### src/rtl/conv_window_gen.sv
// Streaming SIZE x SIZE sliding-window generator feeding conv; buffers SIZE-1 lines.
// Optional macro CONV_WIN_SOF_EN adds a 'sof' input that restarts framing on accept.
module conv_window_gen #(
  parameter int SIZE      = 3,
  parameter int WIDTH_BIT = 8,
  parameter int IMG_W     = 8,
  parameter int IMG_H     = 8
) (
  input  logic                                     clock,
  input  logic                                     nreset,
  input  logic                                     in_valid,
  output logic                                     in_ready,
  input  logic [WIDTH_BIT-1:0]                     pix_in,
`ifdef CONV_WIN_SOF_EN
  input  logic                                     sof,
`endif
  output logic                                     out_valid,
  input  logic                                     out_ready,
  output logic [SIZE-1:0][SIZE-1:0][WIDTH_BIT-1:0] winMatrix,
  output logic                                     frame_done
);
  localparam int CW = (IMG_W > 1) ? $clog2(IMG_W) : 1;
  localparam int RW = (IMG_H > 1) ? $clog2(IMG_H) : 1;
  localparam logic [CW-1:0] COL_LAST = CW'(IMG_W - 1);
  localparam logic [CW-1:0] COL_WIN  = CW'(SIZE - 1);
  localparam logic [RW-1:0] ROW_LAST = RW'(IMG_H - 1);
  localparam logic [RW-1:0] ROW_WIN  = RW'(SIZE - 1);
  localparam logic [RW-1:0] ROW_FILL = RW'(SIZE - 2);

  typedef enum logic {FILL, ACTIVE} state_e;
  typedef logic [SIZE-1:0][SIZE-1:0][WIDTH_BIT-1:0] win_t;

  state_e               state_q, state_d;
  logic [CW-1:0]        col_q, col_d, col_e;
  logic [RW-1:0]        row_q, row_d, row_e;
  win_t                 win_q, win_d;
  logic [WIDTH_BIT-1:0] lb_q [SIZE-1][IMG_W];
  logic                 out_valid_q, out_valid_d;
  logic                 frame_done_q, frame_done_d;
  logic                 acc, sof_e, last_col, last_pix, win_done;

`ifdef CONV_WIN_SOF_EN
  assign sof_e = sof;
`else
  assign sof_e = 1'b0;
`endif

  assign in_ready = !out_valid_q || out_ready;
  assign acc      = in_valid && in_ready;
  // A start-of-frame pixel is processed as coordinate (0,0) in the same cycle.
  assign col_e    = sof_e ? '0 : col_q;
  assign row_e    = sof_e ? '0 : row_q;
  assign last_col = (col_e == COL_LAST);
  assign last_pix = last_col && (row_e == ROW_LAST);
  assign win_done = (row_e >= ROW_WIN) && (col_e >= COL_WIN);

  always_comb begin
    state_d      = state_q;
    col_d        = col_q;
    row_d        = row_q;
    win_d        = win_q;
    out_valid_d  = out_ready ? 1'b0 : out_valid_q;
    frame_done_d = 1'b0;
    if (acc) begin
      col_d        = last_col ? '0 : col_e + CW'(1);
      row_d        = last_pix ? '0 : (last_col ? row_e + RW'(1) : row_e);
      frame_done_d = last_pix;
      if (win_done) out_valid_d = 1'b1;
      for (int i = 0; i < SIZE; i++)
        for (int j = 0; j < SIZE-1; j++)
          win_d[i][j] = win_q[i][j+1];
      for (int i = 0; i < SIZE-1; i++)
        win_d[i][SIZE-1] = lb_q[i][col_e];
      win_d[SIZE-1][SIZE-1] = pix_in;
      case (state_q)
        FILL:    if (last_col && row_e == ROW_FILL) state_d = ACTIVE;
        ACTIVE:  if (sof_e || last_pix) state_d = FILL;
        default: state_d = FILL;
      endcase
    end
  end

  always_ff @(posedge clock or posedge nreset) begin
    if (nreset) begin
      state_q      <= FILL;
      col_q        <= '0;
      row_q        <= '0;
      win_q        <= '0;
      out_valid_q  <= 1'b0;
      frame_done_q <= 1'b0;
      for (int k = 0; k < SIZE-1; k++)
        for (int c = 0; c < IMG_W; c++)
          lb_q[k][c] <= '0;
    end else begin
      state_q      <= state_d;
      col_q        <= col_d;
      row_q        <= row_d;
      win_q        <= win_d;
      out_valid_q  <= out_valid_d;
      frame_done_q <= frame_done_d;
      // Vertical shift of one column: oldest line drops out, newest pixel enters.
      if (acc) begin
        for (int k = 0; k < SIZE-2; k++)
          lb_q[k][col_e] <= lb_q[k+1][col_e];
        lb_q[SIZE-2][col_e] <= pix_in;
      end
    end
  end

  assign out_valid  = out_valid_q;
  assign frame_done = frame_done_q;
  assign winMatrix  = win_q;

endmodule

### config.mk
export PLATFORM = ihp-sg13g2
export DESIGN_NAME = conv_window_gen
export DESIGN_NICKNAME = d
export VERILOG_FILES = /design/src/rtl/conv_window_gen.sv
export SDC_FILE = /design/constraint.sdc
export NUM_CORES = 1
export LEC_CHECK = 0
export BUFFER_PORTS_ARGS = -buffer_cell sg13g2_buf_2
export CAP_MARGIN = 20
export CORE_ASPECT_RATIO = 0.7
export CORE_MARGIN = 25
export CORE_UTILIZATION = 53
export CTS_CLUSTER_DIAMETER = 120
export DETAILED_ROUTE_END_ITERATION = 8
export GPL_TIMING_DRIVEN = 1
export MAX_ROUTING_LAYER = Metal4
export PLACE_DENSITY = 0.84
export SLEW_MARGIN = 20
export SYNTH_ARGS = -nofsm -noshare
export SYNTH_HDL_FRONTEND = slang
export SYNTH_SLANG_ARGS = --single-unit
### constraint.sdc
create_clock -name clock -period 4.3 [get_ports clock]
set_input_delay 0.86 -clock clock [delete_from_list [all_inputs] [get_ports clock]]
set_output_delay 0.86 -clock clock [all_outputs]
set_load 0.02 [all_outputs]
### ihp-sg13g2_excerpts/config.mk
# Excerpt of ihp-sg13g2/config.mk
# A value set with ?= is a default, which the design's own settings replace.
export DONT_USE_CELLS += \
sg13g2_lgcp_1 \
sg13g2_sighold \
sg13g2_slgcp_1 \
sg13g2_dfrbp_2
export IO_PLACER_V ?= Metal2
export IO_PLACER_H ?= Metal3
export CORE_MARGIN ?= 17.5
export PLACE_DENSITY ?= 0.65
export MIN_ROUTING_LAYER    ?= Metal2
export MAX_ROUTING_LAYER    ?= Metal5
### ihp-sg13g2_excerpts/tech.lef
# Excerpt of ihp-sg13g2/lef/sg13g2_tech.lef
LAYER Metal1
  TYPE ROUTING ;
  DIRECTION HORIZONTAL ;
  PITCH 0.42 ;
  WIDTH 0.16 ;
END Metal1
LAYER Metal2
  TYPE ROUTING ;
  DIRECTION VERTICAL ;
  PITCH 0.48 ;
  WIDTH 0.20 ;
END Metal2
LAYER Metal3
  TYPE ROUTING ;
  DIRECTION HORIZONTAL ;
  PITCH 0.42 ;
  WIDTH 0.20 ;
END Metal3
LAYER Metal4
  TYPE ROUTING ;
  DIRECTION VERTICAL ;
  PITCH 0.48 ;
  WIDTH 0.20 ;
END Metal4
LAYER Metal5
  TYPE ROUTING ;
  DIRECTION HORIZONTAL ;
  PITCH 0.42 ;
  WIDTH 0.20 ;
END Metal5
# Excerpt of ihp-sg13g2/lef/sg13g2_stdcell.lef
SITE CoreSite
  CLASS CORE ;
  SIZE 0.48 BY 3.78 ;
END CoreSite
### ihp-sg13g2_excerpts/setRC.tcl
# Excerpt of ihp-sg13g2/setRC.tcl
# Resistance in kohm and capacitance in pF, per um of wire. Final timing uses extracted values instead.
set_layer_rc -layer Metal2 -resistance 2.53519E-03 -capacitance 1.69121E-04
set_layer_rc -layer Metal3 -resistance 1.54329E-03 -capacitance 1.82832E-04
set_layer_rc -layer Metal4 -resistance 6.31424E-04 -capacitance 1.66454E-04
set_layer_rc -layer Metal5 -resistance 6.84051E-04 -capacitance 8.57431E-05
set_wire_rc -signal -resistance 2.07259E-03 -capacitance 1.73072E-04
set_wire_rc -clock -resistance 2.48603E-03 -capacitance 1.44812E-04
### ihp-sg13g2_excerpts/cells.lib
/* An excerpt, not the whole library; the values are those that the flow read. It holds, for a
   selection of cell families, the type with the most total area after synthesis (run 1). Some cells
   of the worst setup path after synthesis (run 1) are included. Delay tables are given for some
   arcs of that path, cut to the rows and columns near its slews and loads. The other tables are
   samples, cut to their first index points. Everything else is left out. */
/* ihp-sg13g2/lib/sg13g2_stdcell_typ_1p20V_25C.lib */
library (sg13g2_stdcell_typ_1p20V_25C) {
  delay_model : table_lookup;
  capacitive_load_unit (1,pf);
  leakage_power_unit : "1pW";
  time_unit : "1ns";
  voltage_unit : "1V";
  nom_temperature : 25;
  nom_voltage : 1.2;
  operating_conditions (sg13g2_stdcell_typ_1p20V_25C) {
    process : 1;
    temperature : 25;
    voltage : 1.2;
  }
  lu_table_template (TIMING_DELAY_7x7ds1) {
    variable_1 : input_net_transition;
    variable_2 : total_output_net_capacitance;
  }
  power_lut_template (passive_POWER_7x1ds1) {
    variable_1 : input_transition_time;
  }
  cell (sg13g2_a21oi_1) {
    area : 9.072;
    cell_leakage_power : 114.477;
    pin (Y) {
      direction : "output";
      function : "!((A1*A2)+B1)";
      max_capacitance : 0.3;
    }
    pin (A1) {
      direction : "input";
      capacitance : 0.00301392;
      rise_capacitance : 0.00298592;
      fall_capacitance : 0.00304192;
    }
    pin (A2) {
      direction : "input";
      capacitance : 0.00304949;
      rise_capacitance : 0.00309582;
      fall_capacitance : 0.00300316;
    }
    pin (B1) {
      direction : "input";
      capacitance : 0.00287829;
      rise_capacitance : 0.0029488;
      fall_capacitance : 0.00280779;
    }
  }
  cell (sg13g2_buf_8) {
    area : 23.5872;
    cell_leakage_power : 692.69;
    pin (X) {
      direction : "output";
      function : "A";
      max_capacitance : 2.4;
    }
    pin (A) {
      direction : "input";
      capacitance : 0.00856578;
      rise_capacitance : 0.00870885;
      fall_capacitance : 0.00842272;
    }
  }
  cell (sg13g2_dfrbpq_1) {
    area : 48.9888;
    cell_leakage_power : 510.516;
    pin (Q) {
      direction : "output";
      function : "IQ";
      max_capacitance : 0.3;
    }
    pin (CLK) {
      direction : "input";
      capacitance : 0.00276968;
      rise_capacitance : 0.00296935;
      fall_capacitance : 0.00253673;
      internal_power () {
        rise_power (passive_POWER_7x1ds1) {
          index_1 ("0.0186, 0.0966");
          values ( \
            "0.0110468, 0.0106605" \
          );
        }
      }
    }
    pin (D) {
      direction : "input";
      capacitance : 0.00141962;
      rise_capacitance : 0.00140953;
      fall_capacitance : 0.00142972;
    }
    pin (RESET_B) {
      direction : "input";
      capacitance : 0.00508666;
      rise_capacitance : 0.00509659;
      fall_capacitance : 0.00507838;
    }
    ff (IQ,IQN) {
      clear : "RESET_B'";
      clocked_on : "CLK";
      next_state : "D";
    }
  }
  cell (sg13g2_inv_4) {
    area : 10.8864;
    pin (Y) {
      direction : "output";
      function : "!(A)";
      max_capacitance : 1.2;
      timing () {
        related_pin : "A";
        timing_sense : negative_unate;
        timing_type : combinational;
        cell_fall (TIMING_DELAY_7x7ds1) {
          index_1 ("0.0186, 0.0966, 0.174, 0.3294");
          index_2 ("0.001, 0.0936, 0.156");
          values ( \
            "0.0162646, 0.0721143, 0.106943", \
            "0.0319803, 0.117677, 0.155566", \
            "0.0399339, 0.151627, 0.196367", \
            "0.0498548, 0.202455, 0.260076" \
          );
        }
      }
    }
    pin (A) {
      direction : "input";
      capacitance : 0.0112211;
      rise_capacitance : 0.0114223;
      fall_capacitance : 0.0110198;
    }
  }
  cell (sg13g2_mux2_1) {
    area : 18.144;
    cell_leakage_power : 246.339;
    pin (X) {
      direction : "output";
      function : "(!S*A0)+(S*A1)";
      max_capacitance : 0.3;
    }
    pin (A0) {
      direction : "input";
      capacitance : 0.00278055;
      rise_capacitance : 0.00282301;
      fall_capacitance : 0.00273808;
    }
    pin (A1) {
      direction : "input";
      capacitance : 0.00288461;
      rise_capacitance : 0.0029269;
      fall_capacitance : 0.00284232;
    }
    pin (S) {
      direction : "input";
      capacitance : 0.00505031;
      rise_capacitance : 0.00509659;
      fall_capacitance : 0.00500403;
    }
  }
  cell (sg13g2_nor2b_2) {
    area : 12.7008;
    pin (Y) {
      direction : "output";
      function : "!(A+!B_N)";
      max_capacitance : 0.6;
      timing () {
        related_pin : "A";
        timing_sense : negative_unate;
        timing_type : combinational;
        cell_rise (TIMING_DELAY_7x7ds1) {
          index_1 ("0.0186, 0.0966");
          index_2 ("0.001, 0.0468, 0.078");
          values ( \
            "0.0307219, 0.166918, 0.257092", \
            "0.0513053, 0.202243, 0.292557" \
          );
        }
      }
    }
    pin (A) {
      direction : "input";
      capacitance : 0.00567165;
      rise_capacitance : 0.00582798;
      fall_capacitance : 0.00551533;
    }
    pin (B_N) {
      direction : "input";
      capacitance : 0.00268047;
      rise_capacitance : 0.00272502;
      fall_capacitance : 0.00263592;
    }
  }
  cell (sg13g2_o21ai_1) {
    area : 9.072;
    cell_leakage_power : 126.64;
    pin (Y) {
      direction : "output";
      function : "!((A1+A2)*B1)";
      max_capacitance : 0.3;
    }
    pin (A1) {
      direction : "input";
      capacitance : 0.00337155;
      rise_capacitance : 0.00346418;
      fall_capacitance : 0.00327892;
    }
    pin (A2) {
      direction : "input";
      capacitance : 0.0033406;
      rise_capacitance : 0.00352754;
      fall_capacitance : 0.00315366;
    }
    pin (B1) {
      direction : "input";
      capacitance : 0.00320963;
      rise_capacitance : 0.00329962;
      fall_capacitance : 0.00311964;
    }
  }
}
; ---- The excerpt's cells in the synthesized netlist (run 1)
[synth_cells_by_type]
columns = cell_type, n, area_um2
row1 = dfrbpq_1, 208, 10189.7
row2 = mux2_1, 156, 2830.5
row3 = buf_8, 22, 518.9
row4 = a21oi_1, 57, 517.1
row5 = o21ai_1, 49, 444.5
row6 = nor2b_2, 6, 76.2
row7 = inv_4, 1, 10.9
row8 = other types (24), 257, 2715.4
row9 = total, 756, 17303.2

; ---- Slew, load and delay along the worst setup path after synthesis (run 1)
; No wires, ideal clock.
[synth_launch]
path_type = in2out
input_arrival_ns = 0.8600
[synth_arcs]
columns = cell_type, pins, edges, input_transition_ns, output_load_pF, cell_delay_ns, t_out_ns
row1 = nor2b_2, A->Y, fall->rise, 0.0000, 0.0342, 0.1220, 0.9820
row2 = inv_4, A->Y, rise->fall, 0.1568, 0.0394, 0.0821, 1.0642
[synth_capture]
arrival_time_ns = 1.0642
t_required_ns = 3.4400
path_slack_ns = 2.3758

==> out/summary.log, run 1 <==
[status] result of the run complete, no violations
[min_path] worst hold start row_q[0]
[placed_design] port bufs 86
[yosys] Avg Synthesized Cell Area 22.9 µm²
[cells_and_area] total number of nets in the final design 930
[cells_and_area] share of post-route cells with drive strength above 1 14.6%
[sta] Min Clock Period, post-route 2.13 ns
[drt] detailed-routing iteration count for the pre-antenna-repair pass 4
[grt] number of antenna violations at the first check in global routing 0
[critical_path] Crit path required time 3.44 ns
[clock_tree] Clock Path Buffers 3
[sta] setup clock skew after layout 0.00908 ns
[pwr] Peak supply drop 6.18 mV
[critical_path] Worst Setup Path Type in2out
[critical_path] crit path max-delay cell type sg13g2_nor2b_2
[clock_tree] Clock transition at path regs 0.03 ns
[die] Initial Util 54.5%
[critical_path] worst-path cell chain buf_2 > nor2b_2 > inv_4 > buf_2
[pwr] total chip power 7.94 mW
[pwr] net switching fraction of the power 25.8%
[clock_tree] Post-CTS Resized 0
[placed_design] half-perimeter wire length after placement 23100 µm
[cells_and_area] Area growth, synth to finish 9.64%
[sta] unrepaired setup endpoints after global routing no
[grt] overall fraction of global-route tracks in use 10.3%
[grt] Remaining Overflow, GRT 0
[die] die height 201 µm
[clock_tree] H-Tree Level Count 2
[grt] number of global-route vias before repair 6716
[yosys] Gate Count Post-Synth 756
[cells_and_area] total non-filler cell area in the finished layout 0.0190 mm²
[drt] final routed wire length divided by cell count 33.1 µm
[pwr] Leak 950 nW
[yosys] Yosys Warn Count 1
[yosys] sequential element share of the synthesized area 58.9%
[yosys] Yosys reg bits 208
[drt] antenna viol nets, final 0
[critical_path] CP Buf/Inv Count 3
[sta] max-slew violation count 0
[yosys] count of distinct cell types in the synthesized netlist 31
[sta] share of the clock period used by the worst path 49.5%
[min_path] path class of the lowest-slack min-delay path reg2reg
[clock_tree] hold buffer count at cts 0
[die] Die Span X 266 µm
[critical_path] Setup crit start out_ready
[sta] hold violation count in the final report 0
[critical_path] critical path endpoint category output port
[clock_tree] # Post-CTS Setup Buffers 0
[yosys] commonest register cell after synthesis sg13g2_dfrbpq_1
[clock_tree] Num Clock Sinks 208
[clock_tree] TritonCTS clock tree done
[critical_path] WP data arrival 1.27 ns
[cells_and_area] number of fillers in the final layout 1496
[pwr] fraction of power consumed by the clock network 19.6%
[placed_design] setup slack at placement 2.02 ns
[die] n_taps 0
[pwr] switching power of the nets 2.05 mW
[critical_path] flop2flop setup slack 2.26 ns
[sta] pins over their fanout limit 0
[job] Max-Cap Viols 0
[critical_path] kind of cell adding the most delay to the critical path buffers and inverters
[drt] vias post-DR 6115
[pwr] proportion of power drawn by flip-flops and latches 53.0%
[sta] Slew Limit Headroom 81.2%
[grt] global-route wire length before repair 46700 µm
[yosys] Synthesized Nets 768
[die] row count 39
[placed_design] placer congestion estimate 0.639
[sta] final worst hold slack 0.283 ns
[drt] starting DRC count in detailed routing 227
[drt] vias per std cell 6.66
[pwr] internal power summed over all cells 5.89 mW
[placed_design] placed inst area 0.0176 mm²
[sta] Highest Clock Rate 469 MHz
[die] Std-Cell Core Area 0.0318 mm²
[clock_tree] Num CTS Buffers 31
[critical_path] worst stage delay on the critical path 0.15 ns
[sta] post-layout worst setup margin 2.17 ns
[clock_tree] root buffer selected by CTS sg13g2_buf_8
[sta] Sum Neg Setup Slack 0 ns
[pwr] areal power density over the cells 419 mW/mm²
[cells_and_area] number of antenna cells inserted 0
[drt] final wirelength 30400 µm
[critical_path] Critical Path Start Type input port
[critical_path] CP max FO 8
[die] number of top-level pins 87
[grt] largest net degree at the start of global routing 9
[drt] DRC violations left 0
[critical_path] source of the worst register-to-register timing path col_q[2]
[critical_path] most frequent cell on the critical path sg13g2_buf_2
[sta] Setup Viol. Count Final 0
[yosys] Netlist Area Pre-Place 0.0173 mm²
[sta] Slew @ Worst Pin 0.472 ns
[clock_tree] worst-skew pair later-pin latency 0.30 ns
[pwr] portion of total power attributed to combinational logic 27.3%
[die] Die Outline Area 0.0535 mm²
layout by cell type, fill, tap and decap left out, types with 10 or more instances in the layout:
master	instances
sg13g2_nor2_1	49
sg13g2_nand2_1	52
sg13g2_inv_1	10
sg13g2_buf_16	28
sg13g2_mux2_1	156
sg13g2_a22oi_1	19
sg13g2_buf_1	113
sg13g2_nand3_1	11
sg13g2_buf_2	86
sg13g2_a21oi_1	57
sg13g2_o21ai_1	49
sg13g2_nand2b_1	17
sg13g2_dfrbpq_1	208
per-stage QoR:
step | util, % | instances
2_1_floorplan | - | 756
6_report | 59.7 | 918
3_5_place_dp | 55.3 | 885
4_1_cts | 59.7 | 918
3_3_place_gp | 55.3 | 885
5_1_grt | 59.7 | 918
per-layer routing:
layer,vias to the layer above,GRT usage (%),routed length [µm]
Metal5,-,-,0
Metal3,101,12.9,14800
Metal2,2902,17.0,14900
Metal4,0,0.0494,690
Metal1,3112,-,-
registers in the layout, indices dropped and copies added (netlist names):
register and count:
row_q 3, winMatrix 72, out_valid 1, frame_done 1, col_q 3, lb_q 128
worst paths after layout:
path,endpoint,depth (start not counted)
worst min register to register,row_q[0],1
worst max-delay path,in_ready,4
max in group asynchronous,lb_q[122],6
worst min-delay path,row_q[0],1
min in group asynchronous,lb_q[104],2
worst max register to register,lb_q[103],9
power by group through the flow:
stage | clock, mW | combinational, mW | sequential, mW
global placement | 0 | 2.10 | 4.21
global route | 1.63 | 2.36 | 4.29
detailed placement | 0 | 2.16 | 4.23
floorplan | 0 | 1.62 | 4.29
finish | 1.56 | 2.17 | 4.21
CTS | 1.57 | 2.18 | 4.22
synthesized netlist by cell type, types with 2 or more instances:
cell type | n | area (µm²)
sg13g2_a22oi_1 | 19 | 206
sg13g2_and2_1 | 8 | 72.6
sg13g2_nor2b_2 | 6 | 76.2
sg13g2_a21oi_1 | 57 | 517
sg13g2_buf_1 | 9 | 65.3
sg13g2_mux2_1 | 156 | 2830
sg13g2_buf_4 | 24 | 348
sg13g2_nand3b_1 | 8 | 102
sg13g2_buf_2 | 8 | 72.6
sg13g2_and4_1 | 3 | 43.5
sg13g2_a21o_1 | 5 | 63.5
sg13g2_nor4_2 | 2 | 43.5
sg13g2_buf_16 | 7 | 318
sg13g2_nor2_1 | 49 | 356
sg13g2_inv_1 | 11 | 59.9
sg13g2_dfrbpq_1 | 208 | 10200
sg13g2_nor2b_1 | 5 | 45.4
sg13g2_xnor2_1 | 4 | 58.1
sg13g2_buf_8 | 22 | 519
sg13g2_nand2_1 | 52 | 377
sg13g2_nand2b_1 | 17 | 154
sg13g2_nor3_2 | 2 | 32.7
sg13g2_nand3_1 | 11 | 99.8
sg13g2_o21ai_1 | 49 | 445
sg13g2_a221oi_1 | 8 | 116
worst register-to-register path, delay by kind of cell (launching register included):
family                 cells  stage delay (ns)
AO/OA/AOI/OAI              2             0.20
buffers and inverters      5             1.05
flip-flops                 1             0.28
multiplexers               1             0.23
AND/OR/NAND/NOR            1             0.14
logic make-up (layout without fill, tap and decap cells):
group           Yosys count  after routing  share of synthesized area [%]
compound gates          138            138                           7.79
mux                     157            157                           16.6
flops                   208            208                           58.9
xor+xnor                  5              5                          0.419
buf+inv                  83            245                           8.10
simple gates            165            165                           8.23
final cells by class:
class / count / area [µm²] / share of cell area [%]
sequential: 208 / 10200 / 53.7
multi-input combinational: 465 / 5710 / 30.1
timing repair buffer: 199 / 1600 / 8.44
clock buffer: 33 / 1390 / 7.32
inverter: 13 / 79.8 / 0.421
Note: power is estimated with default switching activity, not from simulation.
==> run 2, diff against run 1 <==
Clock period 4.3 ns to 1.9 ns, I/O delays scaled along.
==> out/summary.log, run 2 (same netlist as run 1, synthesis figures left out) <==
[pwr] fraction of power consumed by the clock network 19.6% [about the same]
[critical_path] critical path endpoint category flop
[critical_path] CP max FO 8 [unchanged]
[placed_design] half-perimeter wire length after placement 23800 µm [+3.0%]
[clock_tree] Num CTS Buffers 31 [unchanged]
[die] Die Span X 266 µm [unchanged]
[drt] vias per std cell 6.71 [+0.66%]
[drt] DRC violations left 0 [unchanged]
[sta] Slew @ Worst Pin 0.517 ns [+0.0451 ns]
[drt] final wirelength 31500 µm [+3.7%]
[die] number of top-level pins 87 [unchanged]
[grt] overall fraction of global-route tracks in use 10.7% [+0.47 points]
[drt] starting DRC count in detailed routing 280 [+23%]
[grt] largest net degree at the start of global routing 9 [unchanged]
[pwr] proportion of power drawn by flip-flops and latches 52.8% [-0.2 points]
[sta] Slew Limit Headroom 79.4% [-1.8 points]
[clock_tree] root buffer selected by CTS sg13g2_buf_8
[die] Die Outline Area 0.0535 mm² [unchanged]
[sta] Min Clock Period, post-route 1.62 ns
[pwr] switching power of the nets 4.68 mW [+130%]
[drt] final routed wire length divided by cell count 33.6 µm [+1.7%]
[sta] unrepaired setup endpoints after global routing no
[sta] max-slew violation count 0 [unchanged]
[job] Max-Cap Viols 0 [unchanged]
[clock_tree] TritonCTS clock tree done
[sta] setup clock skew after layout 0.00637 ns [-0.00271 ns]
[sta] Setup Viol. Count Final 0 [unchanged]
[die] n_taps 0 [unchanged]
[sta] share of the clock period used by the worst path 85.2%
[critical_path] Worst Setup Path Type reg2reg
[drt] antenna viol nets, final 0 [unchanged]
[min_path] path class of the lowest-slack min-delay path reg2reg
[cells_and_area] most common cell after layout, fill and taps aside sg13g2_dfrbpq_1
[drt] detailed-routing iteration count for the pre-antenna-repair pass 4 [unchanged]
[sta] final worst hold slack 0.283 ns [+0.00000800 ns]
[cells_and_area] number of antenna cells inserted 0 [unchanged]
[die] row count 39 [unchanged]
[sta] hold violation count in the final report 0 [unchanged]
[cells_and_area] number of flip-flops under the largest register name 128 [unchanged]
[pwr] portion of total power attributed to combinational logic 27.7% [+0.4 points]
[die] Initial Util 54.5% [unchanged]
[critical_path] Crit path required time 2.06 ns [-1.38 ns]
[critical_path] Critical Path Start Type flop
[drt] vias post-DR 6276 [+2.6%]
[placed_design] port bufs 86 [unchanged]
[placed_design] cell count after placement 903 [+2.0%]
[sta] Sum Neg Setup Slack 0 ns [unchanged]
[grt] global-route wire length before repair 48700 µm [+4.3%]
[clock_tree] worst-skew pair later-pin latency 0.29 ns [about the same]
[pwr] Leak 943 nW [-0.81%]
[clock_tree] H-Tree Level Count 2 [unchanged]
[pwr] areal power density over the cells 942 mW/mm² [+130%]
[placed_design] placer congestion estimate 0.652 [+2.0%]
[critical_path] flop2flop setup slack 0.28 ns [-1.98 ns]
[cells_and_area] number of non-filler instances in the completed layout 936 [+2.0%]
[clock_tree] Num Clock Sinks 208 [unchanged]
[clock_tree] hold buffer count at cts 0 [unchanged]
[grt] Remaining Overflow, GRT 0 [unchanged]
[placed_design] placed inst area 0.0178 mm² [+1.2%]
[grt] number of antenna violations at the first check in global routing 0 [unchanged]
[cells_and_area] Area growth, synth to finish 10.9%
[cells_and_area] share of post-route cells with drive strength above 1 16.2% [+1.6 points]
[critical_path] most frequent cell on the critical path sg13g2_buf_1
[clock_tree] Post-CTS Resized 0 [unchanged]
[die] Std-Cell Core Area 0.0318 mm² [unchanged]
[clock_tree] Clock Path Buffers 3 [unchanged]
[pwr] internal power summed over all cells 13.4 mW [+130%]
[cells_and_area] total number of nets in the final design 948 [+1.9%]
[critical_path] WP data arrival 1.78 ns [+0.51 ns]
[status] result of the run complete, no violations
[grt] number of global-route vias before repair 6858 [+2.1%]
[critical_path] worst-path cell chain buf_1 > buf_1 > nor4_2 > buf_1 > nand2_1 > o21ai_1
[cells_and_area] register containing the most flip-flops in the final layout lb_q
[pwr] Peak supply drop 14.2 mV [+130%]
[cells_and_area] Layout Utilization 60.4% [+0.69 points]
[clock_tree] # Post-CTS Setup Buffers 0 [unchanged]
[cells_and_area] most frequent cells in the layout sg13g2_dfrbpq_1, sg13g2_mux2_1, sg13g2_buf_1
[cells_and_area] total non-filler cell area in the finished layout 0.0192 mm² [+1.1%]
[clock_tree] Clock transition at path regs 0.03 ns [about the same]
[sta] post-layout worst setup margin 0.281 ns [-1.89 ns]
[placed_design] setup slack at placement 0.335 ns [-1.68 ns]
[critical_path] worst stage delay on the critical path 0.46 ns [+0.31 ns]
[pwr] net switching fraction of the power 25.9% [+0.085 points]
[pwr] total chip power 18.1 mW [+130%]
[sta] pins over their fanout limit 0 [unchanged]
[sta] Highest Clock Rate 618 MHz
[critical_path] crit path max-delay cell type sg13g2_nor4_2
[die] die height 201 µm [unchanged]
-- run 2: cell count changes in the layout (fill, tap and decap cells not counted) --
cell / before / now
sg13g2_buf_2: 86 / 98
sg13g2_buf_4: 0 / 4
sg13g2_buf_8: 5 / 7
sg13g2_inv_2: 2 / 1
sg13g2_inv_4: 1 / 2
-- run 2: final cells by class --
| type | instances | area [µm²] |
|---|---|---|
| clock buffers | 33 | 1390 |
| flip-flops and latches | 208 | 10200 |
| fillers | 1485 | 12600 |
| repair buffers | 217 | 1810 |
| multi-input cells | 465 | 5710 |
| inverters | 13 | 83.5 |
-- run 2: worst max-delay path, delay by kind of cell, from the launching register on --
| family | cells | cell delay [ns] |
|---|---|---|
| buffers and inverters | 3 | 0.61 |
| and+or+nand+nor | 2 | 0.56 |
| DFF | 1 | 0.25 |
| AOI/OAI and AO/OA | 1 | 0.05 |
-- run 2: worst paths after layout --
| kind | from | to | depth (start not counted) |
|---|---|---|---|
| max | col_q[1] | lb_q[21] | 6 |
| min | lb_q[126] | lb_q[126] | 2 |
| max reg2reg | col_q[1] | lb_q[21] | 6 |
| min reg2reg | lb_q[126] | lb_q[126] | 2 |
| max in group asynchronous | nreset | winMatrix[25] | 5 |
| min in group asynchronous | nreset | lb_q[100] | 3 |
-- run 2: metal layers --
metal   wire, µm  track usage [%]
Metal2     15700             17.8
Metal3     15000             13.4
Metal4       754            0.132
Metal5         0                -
-- run 2: power groups by stage --
stage	clock, mW	combinational, mW	sequential, mW
detailed placement	0	4.95	9.57
finish	3.54	5.00	9.54
global route	3.69	5.47	9.70
floorplan	0	3.66	9.68
global placement	0	4.84	9.51
CTS	3.55	5.01	9.54
